**config.mk**
```make
export PLATFORM = ihp-sg13g2
export DESIGN_NAME = vblank_arbiter
export DESIGN_NICKNAME = d
export VERILOG_FILES = /design/src/rtl/vga_pkg.sv /design/src/rtl/vblank_arbiter_rr_pick.sv /design/src/rtl/vblank_arbiter.sv
export SDC_FILE = /design/constraint.sdc
export NUM_CORES = 1
export LEC_CHECK = 0
export ABC_CLOCK_PERIOD_IN_PS = 3400
export BUFFER_PORTS_ARGS = -buffer_cell sg13g2_buf_2
export CORE_MARGIN = 20
export CORE_UTILIZATION = 47
export CTS_BUF_LIST = sg13g2_buf_4
export DETAILED_ROUTE_END_ITERATION = 16
export GPL_ROUTABILITY_DRIVEN = 0
export PLACE_DENSITY_LB_ADDON = 0.15
export SLEW_MARGIN = 10
export SYNTH_ARGS = -nofsm -noshare
export SYNTH_HDL_FRONTEND = slang
export SYNTH_SLANG_ARGS = --single-unit
```
**constraint.sdc**
```tcl
create_clock -name pclk -period 3.4 [get_ports pclk]
set_clock_uncertainty 0.05 [all_clocks]
set_input_delay 0.34 -clock pclk [delete_from_list [all_inputs] [get_ports pclk]]
set_output_delay 0.34 -clock pclk [all_outputs]
set_load 0.005 [all_outputs]
```
**src/rtl/vga_pkg.sv**
```systemverilog
`default_nettype none
// ============================================================================
// Module      : vga_pkg
// Description : Shared constants for the 800x600 display pipeline and the
//               state encoding / helpers used by vblank_arbiter.
//               H_ACTIVE/V_ACTIVE/H_TOTAL/V_TOTAL : 800x600 @ 40 MHz timing
//               OWNER_W                           : width of owner/pointer
//               arb_state_e                       : IDLE / ARB / GRANT
//               next_idx()                        : owner+1 modulo N
// Revision    : 1.0 - initial release
// ============================================================================
package vga_pkg;

    localparam int H_ACTIVE = 800;
    localparam int V_ACTIVE = 600;
    localparam int H_TOTAL  = 1056;
    localparam int V_TOTAL  = 628;

    // Owner index is always 3 bits wide so up to 8 requesters fit.
    localparam int OWNER_W  = 3;

    typedef enum logic [1:0] {
        ST_IDLE  = 2'd0,
        ST_ARB   = 2'd1,
        ST_GRANT = 2'd2
    } arb_state_e;

    // Round-robin successor: wraps to 0 after the last requester.
    function automatic logic [OWNER_W-1:0] next_idx(input logic [OWNER_W-1:0] idx,
                                                    input int                 n);
        if (int'(idx) >= n - 1) begin
            next_idx = '0;
        end else begin
            next_idx = idx + 1'b1;
        end
    endfunction

endpackage : vga_pkg
`default_nettype wire

```
**src/rtl/vblank_arbiter_rr_pick.sv**
```systemverilog
`default_nettype none
// ============================================================================
// Module      : rr_pick
// Description : Combinational round-robin priority search. Starting at ptr
//               and wrapping modulo N_REQ, returns the first asserted request.
//   req   in  N_REQ   request vector
//   ptr   in  3       first index to consider (always < N_REQ)
//   valid out 1       at least one request is asserted
//   idx   out 3       index of the winning request (0 when !valid)
// Revision    : 1.0 - initial release
// ============================================================================
module rr_pick
    import vga_pkg::*;
#(
    parameter int N_REQ = 4
) (
    input  logic [N_REQ-1:0]   req,
    input  logic [OWNER_W-1:0] ptr,
    output logic               valid,
    output logic [OWNER_W-1:0] idx
);

    // Rotating the doubled vector right by ptr puts requester ptr at bit 0,
    // so a plain lowest-bit-first search implements the wrap-around order.
    logic [2*N_REQ-1:0] w_dbl;
    logic [N_REQ-1:0]   w_rot;
    logic [OWNER_W-1:0] w_off;
    logic [OWNER_W:0]   w_sum;

    assign w_dbl = {req, req};
    assign w_rot = w_dbl[N_REQ-1:0] == '0 ? '0 : N_REQ'(w_dbl >> ptr);

    always_comb begin
        valid = 1'b0;
        w_off = '0;
        for (int j = N_REQ - 1; j >= 0; j--) begin
            if (w_rot[j]) begin
                valid = 1'b1;
                w_off = OWNER_W'(j);
            end
        end
    end

    // Undo the rotation: (ptr + offset) modulo N_REQ.
    always_comb begin
        w_sum = {1'b0, ptr} + {1'b0, w_off};
        if (w_sum >= (OWNER_W+1)'(N_REQ)) begin
            w_sum = w_sum - (OWNER_W+1)'(N_REQ);
        end
        idx = valid ? w_sum[OWNER_W-1:0] : '0;
    end

endmodule : rr_pick
`default_nettype wire

```
**src/rtl/vblank_arbiter.sv**
```systemverilog
`default_nettype none
// ============================================================================
// Module      : vblank_arbiter
// Description : Grants round-robin access to shared drawing-state registers
//               only while vertical blanking is active, so updates never tear
//               a visible frame. Also produces a frame-start pulse and a
//               wrapping frame counter.
//   pclk        in   1       pixel clock
//   reset       in   1       asynchronous active-low reset
//   vblnk_in    in   1       vertical blanking from the timing chain
//   req         in   N_REQ   per-requester request, held until own done
//   done        in   N_REQ   per-requester single-cycle release pulse
//   grant       out  N_REQ   registered one-hot grant, zero when no owner
//   owner_id    out  3       index of current/last owner
//   window_open out  1       registered vblnk_in
//   frame_start out  1       one-cycle pulse after vblank rising edge
//   frame_cnt   out  FCNT_W  frames since reset, wraps
//   timeout     out  1       one-cycle pulse, grant revoked after MAX_GRANT
//   abort       out  1       one-cycle pulse, grant revoked by end of vblank
// Revision    : 1.0 - initial release
// ============================================================================
module vblank_arbiter
    import vga_pkg::*;
#(
    parameter int N_REQ     = 4,
    parameter int MAX_GRANT = 256,
    parameter int FCNT_W    = 16
) (
    input  logic              pclk,
    input  logic              reset,
    input  logic              vblnk_in,
    input  logic [N_REQ-1:0]  req,
    input  logic [N_REQ-1:0]  done,
    output logic [N_REQ-1:0]  grant,
    output logic [2:0]        owner_id,
    output logic              window_open,
    output logic              frame_start,
    output logic [FCNT_W-1:0] frame_cnt,
    output logic              timeout,
    output logic              abort
);

    localparam int               TMR_W    = $clog2(MAX_GRANT);
    localparam logic [TMR_W-1:0] TMR_LAST = TMR_W'(MAX_GRANT - 1);

    arb_state_e          state_q, state_d;
    logic                vblnk_q;
    logic [N_REQ-1:0]    grant_q, grant_d;
    logic [OWNER_W-1:0]  owner_q, owner_d;
    logic [OWNER_W-1:0]  ptr_q, ptr_d;
    logic [TMR_W-1:0]    timer_q, timer_d;
    logic                frame_start_q, frame_start_d;
    logic [FCNT_W-1:0]   frame_cnt_q, frame_cnt_d;
    logic                timeout_q, timeout_d;
    logic                abort_q, abort_d;

    logic                w_rise;
    logic                w_fall;
    logic                w_owner_done;
    logic                w_pick_valid;
    logic [OWNER_W-1:0]  w_pick_idx;

    assign w_rise = vblnk_in & ~vblnk_q;
    assign w_fall = ~vblnk_in & vblnk_q;

    // grant_q is one-hot on the owner while in GRANT, so masking done with it
    // selects the owner's bit and ignores everyone else's.
    assign w_owner_done = |(done & grant_q);

    rr_pick #(
        .N_REQ (N_REQ)
    ) u_rr_pick (
        .req   (req),
        .ptr   (ptr_q),
        .valid (w_pick_valid),
        .idx   (w_pick_idx)
    );

    always_comb begin
        state_d       = state_q;
        grant_d       = grant_q;
        owner_d       = owner_q;
        ptr_d         = ptr_q;
        timer_d       = timer_q;
        timeout_d     = 1'b0;
        abort_d       = 1'b0;
        frame_start_d = w_rise;
        frame_cnt_d   = frame_cnt_q + FCNT_W'(w_rise);

        case (state_q)
            ST_IDLE: begin
                grant_d = '0;
                if (w_rise) begin
                    state_d = ST_ARB;
                end
            end

            ST_ARB: begin
                if (!vblnk_in) begin
                    state_d = ST_IDLE;
                end else if (w_pick_valid) begin
                    grant_d = {{(N_REQ-1){1'b0}}, 1'b1} << w_pick_idx;
                    owner_d = w_pick_idx;
                    timer_d = '0;
                    state_d = ST_GRANT;
                end
            end

            ST_GRANT: begin
                // A vblank rise here can only be a glitch; it is ignored.
                if (w_owner_done) begin
                    // Release on the fall cycle is clean: no abort pulse.
                    grant_d = '0;
                    ptr_d   = next_idx(owner_q, N_REQ);
                    state_d = w_fall ? ST_IDLE : ST_ARB;
                end else if (w_fall) begin
                    grant_d = '0;
                    abort_d = 1'b1;
                    ptr_d   = next_idx(owner_q, N_REQ);
                    state_d = ST_IDLE;
                end else if (timer_q == TMR_LAST) begin
                    grant_d   = '0;
                    timeout_d = 1'b1;
                    ptr_d     = next_idx(owner_q, N_REQ);
                    state_d   = ST_ARB;
                end else begin
                    timer_d = timer_q + 1'b1;
                end
            end

            default: begin
                grant_d = '0;
                state_d = ST_IDLE;
            end
        endcase
    end

    always_ff @(posedge pclk or negedge reset) begin
        if (!reset) begin
            state_q       <= ST_IDLE;
            vblnk_q       <= 1'b0;
            grant_q       <= '0;
            owner_q       <= '0;
            ptr_q         <= '0;
            timer_q       <= '0;
            frame_start_q <= 1'b0;
            frame_cnt_q   <= '0;
            timeout_q     <= 1'b0;
            abort_q       <= 1'b0;
        end else begin
            state_q       <= state_d;
            vblnk_q       <= vblnk_in;
            grant_q       <= grant_d;
            owner_q       <= owner_d;
            ptr_q         <= ptr_d;
            timer_q       <= timer_d;
            frame_start_q <= frame_start_d;
            frame_cnt_q   <= frame_cnt_d;
            timeout_q     <= timeout_d;
            abort_q       <= abort_d;
        end
    end

    assign grant       = grant_q;
    assign owner_id    = owner_q;
    assign window_open = vblnk_q;
    assign frame_start = frame_start_q;
    assign frame_cnt   = frame_cnt_q;
    assign timeout     = timeout_q;
    assign abort       = abort_q;

endmodule : vblank_arbiter
`default_nettype wire

```
Word level (Yosys, flattened, before mapping)
Index checks and enable logic that the tools add are counted.
{"block": "word_totals", "regBits": 40, "inputBits": 11}
{"block": "classes", "addsub": 5, "magnitude_cmp": 2, "eq_ne": 11, "shifts": 2, "n_mux": 42, "bitwise_logic": 5, "n_reduce_logical": 10}
{"op": "two-way mux 8 bit", "count": 5}
{"op": "two-way mux 4 bit", "count": 6}
{"op": "two-way mux 2 bit", "count": 10}
{"op": "two-way mux 3 bit", "count": 6}
{"op": "adder 16 x 1 -> 16 bit", "count": 1}
{"op": "case mux 8 bit (2 select lines)", "count": 1}
{"op": "two-way mux 1 bit", "count": 12}
{"op": "!= test 2 bit (second input constant)", "count": 5}
{"op": "AND reduction 3 bit", "count": 3}
{"op": "adder 8 x 1 -> 8 bit (second input constant)", "count": 1}
{"op": "equality test 8 bit (second input constant)", "count": 1}
{"op": "case mux 4 bit (2 select lines)", "count": 1}
{"op": "right shift 8 x 3 -> 4 bit", "count": 1}
{"op": "case mux 2 bit (3 select lines)", "count": 1}
{"op": "AND reduction 6 bit", "count": 1}
{"op": "adder 3 x 2 -> 4 bit", "count": 1}
{"op": "AND 4 bit", "count": 1}
{"op": ">= comparator 4 x 3 -> 1 bit (second input constant)", "count": 1}
{"op": "zero test 4 bit", "count": 1}
{"op": "!= test 4 bit (second input constant)", "count": 1}
{"op": "OR reduction 4 bit", "count": 1}
{"op": "left shift 1 x 3 -> 4 bit (first input constant)", "count": 1}
{"op": "adder 3 x 1 -> 3 bit (second input constant)", "count": 1}
{"op": ">= comparator 3 x 2 -> 1 bit (second input constant)", "count": 1}
{"op": "other kinds (11)", "count": 13}

Depth between registers and ports, before layout
Gate-level depths: netlist of run 1.
{"block": "depth", "ltp_word": 14, "ltp_mapped": 6, "depth_no_buf": 4}

Cells and area by module
From an unflattened synthesis of run 1, not the netlist that was laid out.
{"block": "unflattened", "cells_unflattened": 207, "hier_area_um2": 3644.9}
{"mod": "vblank_arbiter", "n_inst": 1, "cells_per_inst": 174, "area_per_inst_um2": 3320.2, "seq_area_each_um2": 1910.6}
{"mod": "rr_pick", "n_inst": 1, "cells_per_inst": 33, "area_per_inst_um2": 324.7, "seq_area_each_um2": 0.0}

Worst setup path after synthesis of run 1
No wires, ideal clock.
{"block": "synth_path", "kind": "input -> register", "start": "input port vblnk_in", "end": "register frame_cnt_q[10], in the netlist frame_cnt[10]", "setup_time_ns": 0.123, "t_arrival_ns": 1.076, "required_time_ns": 3.227, "slack_ns": 2.152, "stages": 4, "cell_sequence": "nand3b_1 > nor4_2 > nand4_1 > xnor2_1"}
{"block": "synth_via", "elab_chain_len": 2}
{"item": "start, declared", "line": "vblank_arbiter.sv:31", "rtl": "input logic vblnk_in,"}
{"item": "AND 1 bit", "line": "vblank_arbiter.sv:63", "rtl": "assign w_rise = vblnk_in & ~vblnk_q;"}
{"item": "adder 16 x 1 -> 16 bit", "line": "vblank_arbiter.sv:88", "rtl": "frame_cnt_d = frame_cnt_q + FCNT_W'(w_rise);"}
{"item": "named net frame_cnt_d[10]", "line": "vblank_arbiter.sv:53", "rtl": "logic [FCNT_W-1:0] frame_cnt_q, frame_cnt_d;"}
{"item": "end signal, assigned", "line": "vblank_arbiter.sv:158", "rtl": "frame_cnt_q <= frame_cnt_d;"}
{"item": "end, declared", "line": "vblank_arbiter.sv:53"}
The timed path passes the listed nets, and every way through them passes these cells.
A chain may end at the register's enable or synchronous reset.

Worst setup path after layout of run 1
{"block": "layout_path", "start": "register state_q[1]", "end": "register timer_q[5]"}
{"block": "layout_via", "elab_chain_len": 3}
{"item": "start, declared", "line": "vblank_arbiter.sv:46", "rtl": "arb_state_e state_q, state_d;"}
{"item": "start signal, assigned", "line": "vblank_arbiter.sv:151", "rtl": "state_q <= state_d;"}
{"item": "equality test 2 bit or equality test 2 x 1 -> 1 bit (tied branches)", "line": "vblank_arbiter.sv:90", "rtl": "case (state_q)"}
{"item": "!= test 2 bit (no line), or another cell as far along"}
{"item": "AND reduction 6 bit (no line)"}
{"item": "end signal, assigned", "line": "vblank_arbiter.sv:156", "rtl": "timer_q <= timer_d;"}
{"item": "end, declared", "line": "vblank_arbiter.sv:51", "rtl": "logic [TMR_W-1:0] timer_q, timer_d;"}
Parallel ways exist; a longest one is shown, timed or not.

==> results of run 1 <==
## critical path, delay by kind of cell (launching register included)
kind | cells | cell delay (ns)
compound gates | 2 | 0.57
flops | 1 | 0.25
simple gates | 2 | 0.55
## routing by layer
layer	global-route usage, %	vias to the layer above
Metal1	-	843
Metal5	0	-
Metal4	0	0
Metal2	13.80	704
Metal3	9.374	12
## sequential cells by signal (all words and copies together) (netlist names)
register and cells:
timer_q 8, state_q 2, timeout 1, ptr_q 2, abort 1, window_open 1
frame_cnt 16, frame_start 1, owner_id 2, grant 4
## through the flow
step                      utilization [%]  std cells  setup WS, ns
after floorplan                         -        202         2.152
after global placement              53.89        241         1.780
after detailed placement            53.89        241         1.697
after CTS                           55.86        252         1.845
after global routing                55.86        252         1.692
final                               55.86        252         1.840
## cell type report
cell class | count | area [sq um] | area share [%]
clock buffer | 9 | 130.6 | 3.255
clock inverter | 2 | 10.89 | 0.2712
inverter | 14 | 76.20 | 1.899
multi-input combinational | 144 | 1542 | 38.43
sequential | 38 | 1862 | 46.38
tie | 1 | 7.258 | 0.1808
timing repair buffer | 44 | 384.7 | 9.584
## cell families (layout without fill, tap and decap cells)
kind of cell / Yosys count / count (layout)
flops: 38 / 38
other cells: 1 / 1
buf+inv: 19 / 69
xor+xnor: 17 / 17
compound gates: 45 / 45
simple gates: 79 / 79
mux: 3 / 3
## worst paths after layout
check / startpoint / to / slack (ns) / cells past startpoint
worst max-delay path: state_q[1]$_DFFE_PN0P_ / timer_q[5]$_DFFE_PN0P_ / 1.84 / 4
worst min-delay path: frame_cnt[15]$_DFF_PN0_ / frame_cnt[15]$_DFF_PN0_ / 0.23 / 1
worst max register to register: state_q[1]$_DFFE_PN0P_ / timer_q[5]$_DFFE_PN0P_ / 1.84 / 4
worst min register to register: frame_cnt[15]$_DFF_PN0_ / frame_cnt[15]$_DFF_PN0_ / 0.23 / 1
max in group asynchronous: reset / frame_cnt[11]$_DFF_PN0_ / 2.27 / 4
min in group asynchronous: reset / timer_q[6]$_DFFE_PN0P_ / 0.29 / 1
## report_power, final
| part | internal (mW) | switching (mW) |
|---|---|---|
| clock | 0.0985 | 0.0996 |
| combinational | 0.122 | 0.115 |
| sequential | 0.737 | 0.0772 |
## placed cells by master (no fill, tap or decap), types with 5 or more instances in the layout
master	instances
inv_1	16
a22oi_1	8
nand2b_1	6
nand4_1	7
nand2_1	9
nand3b_1	6
buf_4	9
nor3_1	6
nand3_1	6
xor2_1	5
buf_2	36
buf_1	8
a21oi_1	11
nor2b_1	5
a21o_1	7
nor2_1	14
o21ai_1	15
xnor2_1	12
dfrbpq_1	38
==> results.sh, run 1 <==
export IMPL_status="complete, no violations"
export IMPL_cts_reportedPaths_clkPinSlew_ns=0.04
export IMPL_vias_per_cell=6.187
export IMPL_drv_fanout=0
export IMPL_cpMaxStageDelayCell="o21ai_1"
export IMPL_drtPass1Iterations=4
export IMPL_synth_nets=213
export IMPL_insertion_delay_ns=0.23
export IMPL_netlist_area_sq_um=3525
export IMPL_worstPathArrival_ns=1.60
export IMPL_synth_top_area_share_pct=52.81
export IMPL_place_area_sq_um=3872
export IMPL_overflow=0
export IMPL_drv_slew=0
export IMPL_cts_resized=0
export IMPL_power_density_nw_per_um2=311.5
export IMPL_rows=22
export IMPL_max_cap_violations=0
export IMPL_yosys_area_share_simple_pct=21.88
export IMPL_wl_per_cell_microns=23.94
export IMPL_die_area_sq_um=16030
export IMPL_wl_metal4_microns=76
export IMPL_min_period_over_period_pct=45.89
export IMPL_startpoint_type="flip-flop"
export IMPL_first_global_vias=1643
export IMPL_cp_max_fo=8
export IMPL_clock_fmax_ghz=0.6409
export IMPL_synth_comb_area_leader="simple AND/OR/NAND/NOR gates"
export IMPL_grt_max_degree=9
export IMPL_max_vdd_ir_drop_uv=2103
export IMPL_avgSynthCellArea_sq_um=17.45
export IMPL_grt_pass1_wl_microns=9813
export IMPL_tightest_slew_ns=0.4181
export IMPL_drt_metal2_wl_microns=3088
export IMPL_portBuffers=36
export IMPL_critPathRequiredTime_ns=3.44
export IMPL_cts_setup_buffers=0
export IMPL_maxSlewHeadroom_pct=83.33
export IMPL_drc=0
export IMPL_route_metal3_wl_microns=2870
export IMPL_yosys_area_top_type="dfrbpq_1"
export IMPL_yosysMostFrequentCell="dfrbpq_1"
export IMPL_final_hold_viol_count=0
export IMPL_fin_crit_ns=1.560
export IMPL_gr_usage_all_layers_pct=5.657
export IMPL_ys_seq_area_share_pct=52.81
export IMPL_ys_ff_latch=38
export IMPL_rsz0062_at_grt="false"
export IMPL_ys_types=29
export IMPL_antenna_found_initial=0
export IMPL_fillers=397
export IMPL_fin_nets=263
export IMPL_crit_path_cell_trace="nor2b_2 -> nand4_1 -> o21ai_1 -> a221oi_1"
export IMPL_holdWs_ns=0.2328
export IMPL_cts_sinks=38
export IMPL_critical_path_max_stage_delay_ns=0.41
export IMPL_synth_compound_area_share_pct=13.32
export IMPL_hold_class="reg2reg"
export IMPL_core_sq_um=7185
export IMPL_syn_to_final_growth_pct=13.84
export IMPL_n_antenna_cell=0
export IMPL_via_count=1559
export IMPL_setup_tns_ns=0
export IMPL_fin_area_sq_um=4013
export IMPL_route_antenna_remaining_nets=0
export IMPL_drt_iter0_markers=63
export IMPL_hpwl_microns=4606
export IMPL_synthTopCellsByCount="dfrbpq_1, o21ai_1, inv_1, nor2_1, xnor2_1"
export IMPL_cts_root_buf="buf_4"
export IMPL_crit_path_end_kind="flip-flop"
export IMPL_tap_cells=0
export IMPL_finalSetupViolations=0
export IMPL_die_y_microns=126.6
export IMPL_cts_path_max_buffers=2
export IMPL_cts_buffers=9
export IMPL_netlist_instances=202
export IMPL_cts_htree_levels=3
export IMPL_start_util_pct=49.07
export IMPL_pin_count=38
export IMPL_critPathKind="reg2reg"
export IMPL_synth_xor_area_share_pct=7.000
export IMPL_synth_area_leaders="dfrbpq_1, xnor2_1, o21ai_1"
export IMPL_finalPower_mw=1.250
export IMPL_wirelength_microns=6034
export IMPL_synth_warnings=1
export IMPL_die_w_microns=126.6
export IMPL_highest_layer="Metal4"
export IMPL_synth_mux_area_fraction_pct=1.544
export IMPL_postCtsHoldBufs=0
export IMPL_p_leak_nw=216.7
export IMPL_cts_tree="done"
export IMPL_drive_gt1_share_pct=19.05
export IMPL_ys_flop_type="dfrbpq_1"
Note: power is estimated with default switching activity, not from simulation.
==> run 2: changes to the inputs <==
ABC_CLOCK_PERIOD_IN_PS = 1500   (was 3400)
clock period = 1.5 ns   (was 3.4 ns; I/O delays follow)
==> results.sh, run 2 (synthesis gave the netlist of run 1 again) <==
export IMPL_fin_ws_ns=0.2577
export IMPL_setup_tns_ns=0
export IMPL_max_cap_violations=0
export IMPL_reg2reg_from="frame_cnt[2]$_DFF_PN0_"
export IMPL_regArea_sq_um=1862
export IMPL_antenna_found_initial=0
export IMPL_cts_htree_levels=3
export IMPL_hold_class="in2async"
export IMPL_max_vdd_ir_drop_uv=5127
export IMPL_worstPathArrival_ns=1.30
export IMPL_gr_usage_all_layers_pct=5.741
export IMPL_syn_to_final_growth_pct=14.87
export IMPL_clock_fmax_ghz=0.8049
export IMPL_r2r_slack_ns=0.26
export IMPL_via_count=1562
export IMPL_first_global_vias=1629
export IMPL_path_common_cell="nand4_1"
export IMPL_place_ws_ns=0.2780
export IMPL_largest_reg_flops=16
export IMPL_crit_path_end_kind="flip-flop"
export IMPL_min_period_over_period_pct=82.82
export IMPL_die_y_microns=126.6
export IMPL_cts_buffers=9
export IMPL_cts_reportedPaths_clkPinSlew_ns=0.04
export IMPL_crit_path_cell_trace="nand4_1 -> nor4_2 -> buf_1 -> nand4_1 -> xnor2_1"
export IMPL_rows=22
export IMPL_final_hold_viol_count=0
export IMPL_rsz0062_at_grt="false"
export IMPL_core_sq_um=7185
export IMPL_drc=0
export IMPL_crit_family="simple AND/OR/NAND/NOR gates"
export IMPL_drtPass1Iterations=4
export IMPL_drt_iter0_markers=96
export IMPL_multi_input_area_sq_um=1542
export IMPL_cts_sinks=38
export IMPL_tap_cells=0
export IMPL_holdWs_ns=0.07750
export IMPL_wl_per_cell_microns=24.51
export IMPL_fillers=404
export IMPL_critPathKind="reg2reg"
export IMPL_power_density_nw_per_um2=705.9
export IMPL_critPathRequiredTime_ns=1.55
export IMPL_route_antenna_remaining_nets=0
export IMPL_p_leak_nw=213.7
export IMPL_cts_path_max_buffers=2
export IMPL_cp_num_buf_inv=1
export IMPL_reg2regPathDepth=5
export IMPL_n_antenna_cell=0
export IMPL_cts_tree="done"
export IMPL_wirelength_microns=6298
export IMPL_hpwl_microns=4768
export IMPL_vias_per_cell=6.078
export IMPL_r2r_end="frame_cnt[10]$_DFF_PN0_"
export IMPL_final_core_util_pct=56.36
export IMPL_status="complete, no violations"
export IMPL_final_common_cell="dfrbpq_1"
export IMPL_start_util_pct=49.07
export IMPL_cts_resized=0
export IMPL_overflow=0
export IMPL_finalSetupViolations=0
export IMPL_drv_fanout=0
export IMPL_drv_slew=0
export IMPL_cp_depth=5
export IMPL_cts_root_buf="buf_4"
export IMPL_final_cell_mix="dfrbpq_1, buf_2, inv_1"
export IMPL_cp_max_fo=8
export IMPL_fin_nets=268
export IMPL_cpMaxStageDelayCell="dfrbpq_1"
export IMPL_startpoint_type="flip-flop"
export IMPL_critical_path_max_stage_delay_ns=0.25
export IMPL_drive_gt1_share_pct=18.68
export IMPL_die_w_microns=126.6
export IMPL_portBuffers=36
export IMPL_postCtsHoldBufs=0
export IMPL_grt_pass1_wl_microns=10070
export IMPL_grt_max_degree=9
export IMPL_pin_count=38
export IMPL_maxSlewHeadroom_pct=85.84
export IMPL_fin_crit_ns=1.242
export IMPL_insertion_delay_ns=0.22
export IMPL_die_area_sq_um=16030
export IMPL_cts_setup_buffers=0
export IMPL_tightest_slew_ns=0.3550
==> run 2: changes by cell type in the layout (fill, tap and decap cells not counted), sizes merged <==
cell  previous run  this run
buf             53        58
==> run 2: worst max path at each step <==
| stage | start | to | slack [ns] |
|---|---|---|---|
| after floorplan | state_q[1]$_DFFE_PN0P_ | timer_q[5]$_DFFE_PN0P_ | 0.37 |
| after global placement | frame_cnt[2]$_DFF_PN0_ | frame_cnt[10]$_DFF_PN0_ | 0.29 |
| after detailed placement | frame_cnt[2]$_DFF_PN0_ | frame_cnt[10]$_DFF_PN0_ | 0.28 |
| after CTS | frame_cnt[2]$_DFF_PN0_ | frame_cnt[10]$_DFF_PN0_ | 0.26 |
| after global routing | grant[2]$_DFFE_PN0P_ | timer_q[1]$_DFFE_PN0P_ | 0.11 |
| final | frame_cnt[2]$_DFF_PN0_ | frame_cnt[10]$_DFF_PN0_ | 0.26 |
==> run 2: area by class of cell <==
class,instances,area share (%)
Sequential cell,38,45.97
Multi-Input combinational cell,144,38.08
Timing Repair Buffer,49,10.39
Clock buffer,9,3.226
Inverter,14,1.882
Clock inverter,2,0.2688
Tie cell,1,0.1792
==> run 2: where the power goes <==
| group | switching [mW] | internal, mW |
|---|---|---|
| logic | 0.277 | 0.291 |
| registers | 0.165 | 1.67 |
| clock network | 0.231 | 0.224 |
==> run 2: metal layers <==
metal / up-vias / GRT usage [%] / wire length (microns)
Metal1: 850 / - / -
Metal2: 702 / 14.04 / 3252
Metal3: 10 / 9.485 / 2970
Metal4: 0 / 0 / 76
Metal5: - / 0 / 0
==> run 2: through the flow <==
| stage | instance area (sq um) | total power, mW | instances |
|---|---|---|---|
| 6_report | 4050 | 2.859 | 257 |
| 5_1_grt | 4050 | 3.015 | 257 |
| 4_1_cts | 4050 | 2.879 | 257 |
| 3_5_place_dp | 3908 | 2.423 | 246 |
| 3_3_place_gp | 3908 | 2.426 | 246 |
| 2_1_floorplan | 3525 | 2.179 | 202 |
==> run 3: changes to the inputs <==
ABC_CLOCK_PERIOD_IN_PS = 1100   (was 1500)
clock period = 1.1 ns   (was 1.5 ns; I/O delays follow)
==> results.sh, run 3 (synthesis gave the netlist of run 1 again) <==
export IMPL_status="complete, no violations"
export IMPL_place_inst=280
export IMPL_cts_buffers=9
export IMPL_fin_nets=305
export IMPL_drv_fanout=0
export IMPL_drive_gt1_share_pct=23.08
export IMPL_r2r_slack_ns=0.001
export IMPL_crit_path_cell_trace="a22oi_1 -> buf_2 -> nand3_1 -> o21ai_1 -> mux2_1"
export IMPL_max_cap_violations=0
export IMPL_via_count=1706
export IMPL_n_antenna_cell=0
export IMPL_final_hold_viol_count=0
export IMPL_clock_fmax_ghz=0.9102
export IMPL_vias_per_cell=5.706
export IMPL_wirelength_microns=6563
export IMPL_min_period_over_period_pct=99.88
export IMPL_largest_reg_flops=16
export IMPL_critical_path_max_stage_delay_ns=0.20
export IMPL_place_area_sq_um=4200
export IMPL_portBuffers=36
export IMPL_start_util_pct=49.07
export IMPL_drv_slew=0
export IMPL_grt_pass1_wl_microns=10480
export IMPL_final_cell_mix="buf_2, buf_1, dfrbpq_1"
export IMPL_antenna_found_initial=0
export IMPL_drc=0
export IMPL_fin_cells=299
export IMPL_hpwl_microns=5188
export IMPL_cts_path_max_buffers=2
export IMPL_reg2reg_from="grant[2]$_DFFE_PN0P_"
export IMPL_maxSlewHeadroom_pct=91.91
export IMPL_cpMaxStageDelayCell="o21ai_1"
export IMPL_fin_area_sq_um=4418
export IMPL_insertion_delay_ns=0.22
export IMPL_startpoint_type="flip-flop"
export IMPL_max_vdd_ir_drop_uv=6718
export IMPL_wl_metal4_microns=162
export IMPL_cts_reportedPaths_clkPinSlew_ns=0.04
export IMPL_p_leak_nw=195.5
export IMPL_final_common_cell="buf_2"
export IMPL_rows=22
export IMPL_grt_max_degree=9
export IMPL_rsz0062_at_grt="true"
export IMPL_power_density_nw_per_um2=931.8
export IMPL_drt_iter0_markers=102
export IMPL_core_sq_um=7185
export IMPL_crit_path_end_kind="flip-flop"
export IMPL_hold_class="in2async"
export IMPL_die_area_sq_um=16030
export IMPL_setup_tns_ns=0
export IMPL_tightest_slew_ns=0.2029
export IMPL_die_y_microns=126.6
export IMPL_gr_usage_all_layers_pct=5.914
export IMPL_cts_tree="done"
export IMPL_overflow=0
export IMPL_drtPass1Iterations=4
export IMPL_first_global_vias=1745
export IMPL_critPathKind="reg2reg"
export IMPL_syn_to_final_growth_pct=25.32
export IMPL_worstPathArrival_ns=1.16
export IMPL_r2r_end="ptr_q[1]$_DFFE_PN0P_"
export IMPL_tap_cells=0
export IMPL_wl_per_cell_microns=21.95
export IMPL_finalSetupViolations=0
export IMPL_cp_max_fo=3
export IMPL_route_metal3_wl_microns=3097
export IMPL_cts_root_buf="buf_4"
export IMPL_critPathRequiredTime_ns=1.16
export IMPL_route_antenna_remaining_nets=0
export IMPL_die_w_microns=126.6
export IMPL_cts_htree_levels=3
export IMPL_reg2regPathDepth=5
export IMPL_fin_crit_ns=1.099
export IMPL_cts_sinks=38
export IMPL_pin_count=38
export IMPL_drt_metal2_wl_microns=3303
run 3: how the worst max path moves through the flow:
stage,start,slack [ns],cells after the start,to
floorplan,frame_cnt[3]$_DFF_PN0_,-0.003,4,frame_cnt[10]$_DFF_PN0_
global placement,done[0],0.0005,6,ptr_q[1]$_DFFE_PN0P_
detailed placement,grant[2]$_DFFE_PN0P_,-0.007,5,ptr_q[1]$_DFFE_PN0P_
CTS,grant[2]$_DFFE_PN0P_,0.005,5,ptr_q[1]$_DFFE_PN0P_
global route,grant[2]$_DFFE_PN0P_,-0.06,5,ptr_q[0]$_DFFE_PN0P_
finish,grant[2]$_DFFE_PN0P_,0.001,5,ptr_q[1]$_DFFE_PN0P_
run 3: metal layers:
layer / track usage [%] / part of all wire, % / up-vias
Metal1: - / - / 935
Metal2: 13.86 / 50 / 732
Metal3: 10.16 / 47 / 39
Metal4: 0.08942 / 2.5 / 0
Metal5: 0 / 0 / -
run 3: stage by stage:
| step | worst slack [ns] | total power [mW] | hold slack (ns) | utilization, % |
|---|---|---|---|---|
| 2_1_floorplan | -0.002501 | 2.985 | 0.09223 | - |
| 3_3_place_gp | 0.0005186 | 3.451 | 0.2203 | 58.46 |
| 3_5_place_dp | -0.007017 | 3.470 | 0.2288 | 58.46 |
| 4_1_cts | 0.004915 | 4.117 | 0.05490 | 60.81 |
| 5_1_grt | -0.05530 | 4.325 | 0.04319 | 61.49 |
| 6_report | 0.001299 | 4.117 | 0.06174 | 61.49 |
run 3: final cells by class:
| class | count | area [sq um] |
|---|---|---|
| Multi-Input combinational cell | 144 | 1551 |
| Fill cell | 387 | 2767 |
| Timing Repair Buffer | 86 | 736.6 |
| Clock inverter | 7 | 38.10 |
| Tie cell | 1 | 7.258 |
| Inverter | 14 | 76.20 |
| Sequential cell | 38 | 1878 |
| Clock buffer | 9 | 130.6 |
run 3: worst max-delay path: cells and delay by family (launching register included):
family	cells	cell delay (ns)
and+or+nand+nor	1	0.10
DFF	1	0.18
buffers and inverters	1	0.12
muxes	1	0.20
AOI/OAI and AO/OA	2	0.33
run 3: where the power goes:
part,switching (mW),internal [mW]
clock,0.325,0.319
sequential,0.145,2.30
combinational,0.510,0.520
total,0.981,3.14
run 3: timing repair:
item                       in CTS  in global routing
setup buffers                   0                  3
pin swaps                       2                  9
setup endpoints to repair       2                 21
hold buffers                    0                  0
resized for setup               0                 12
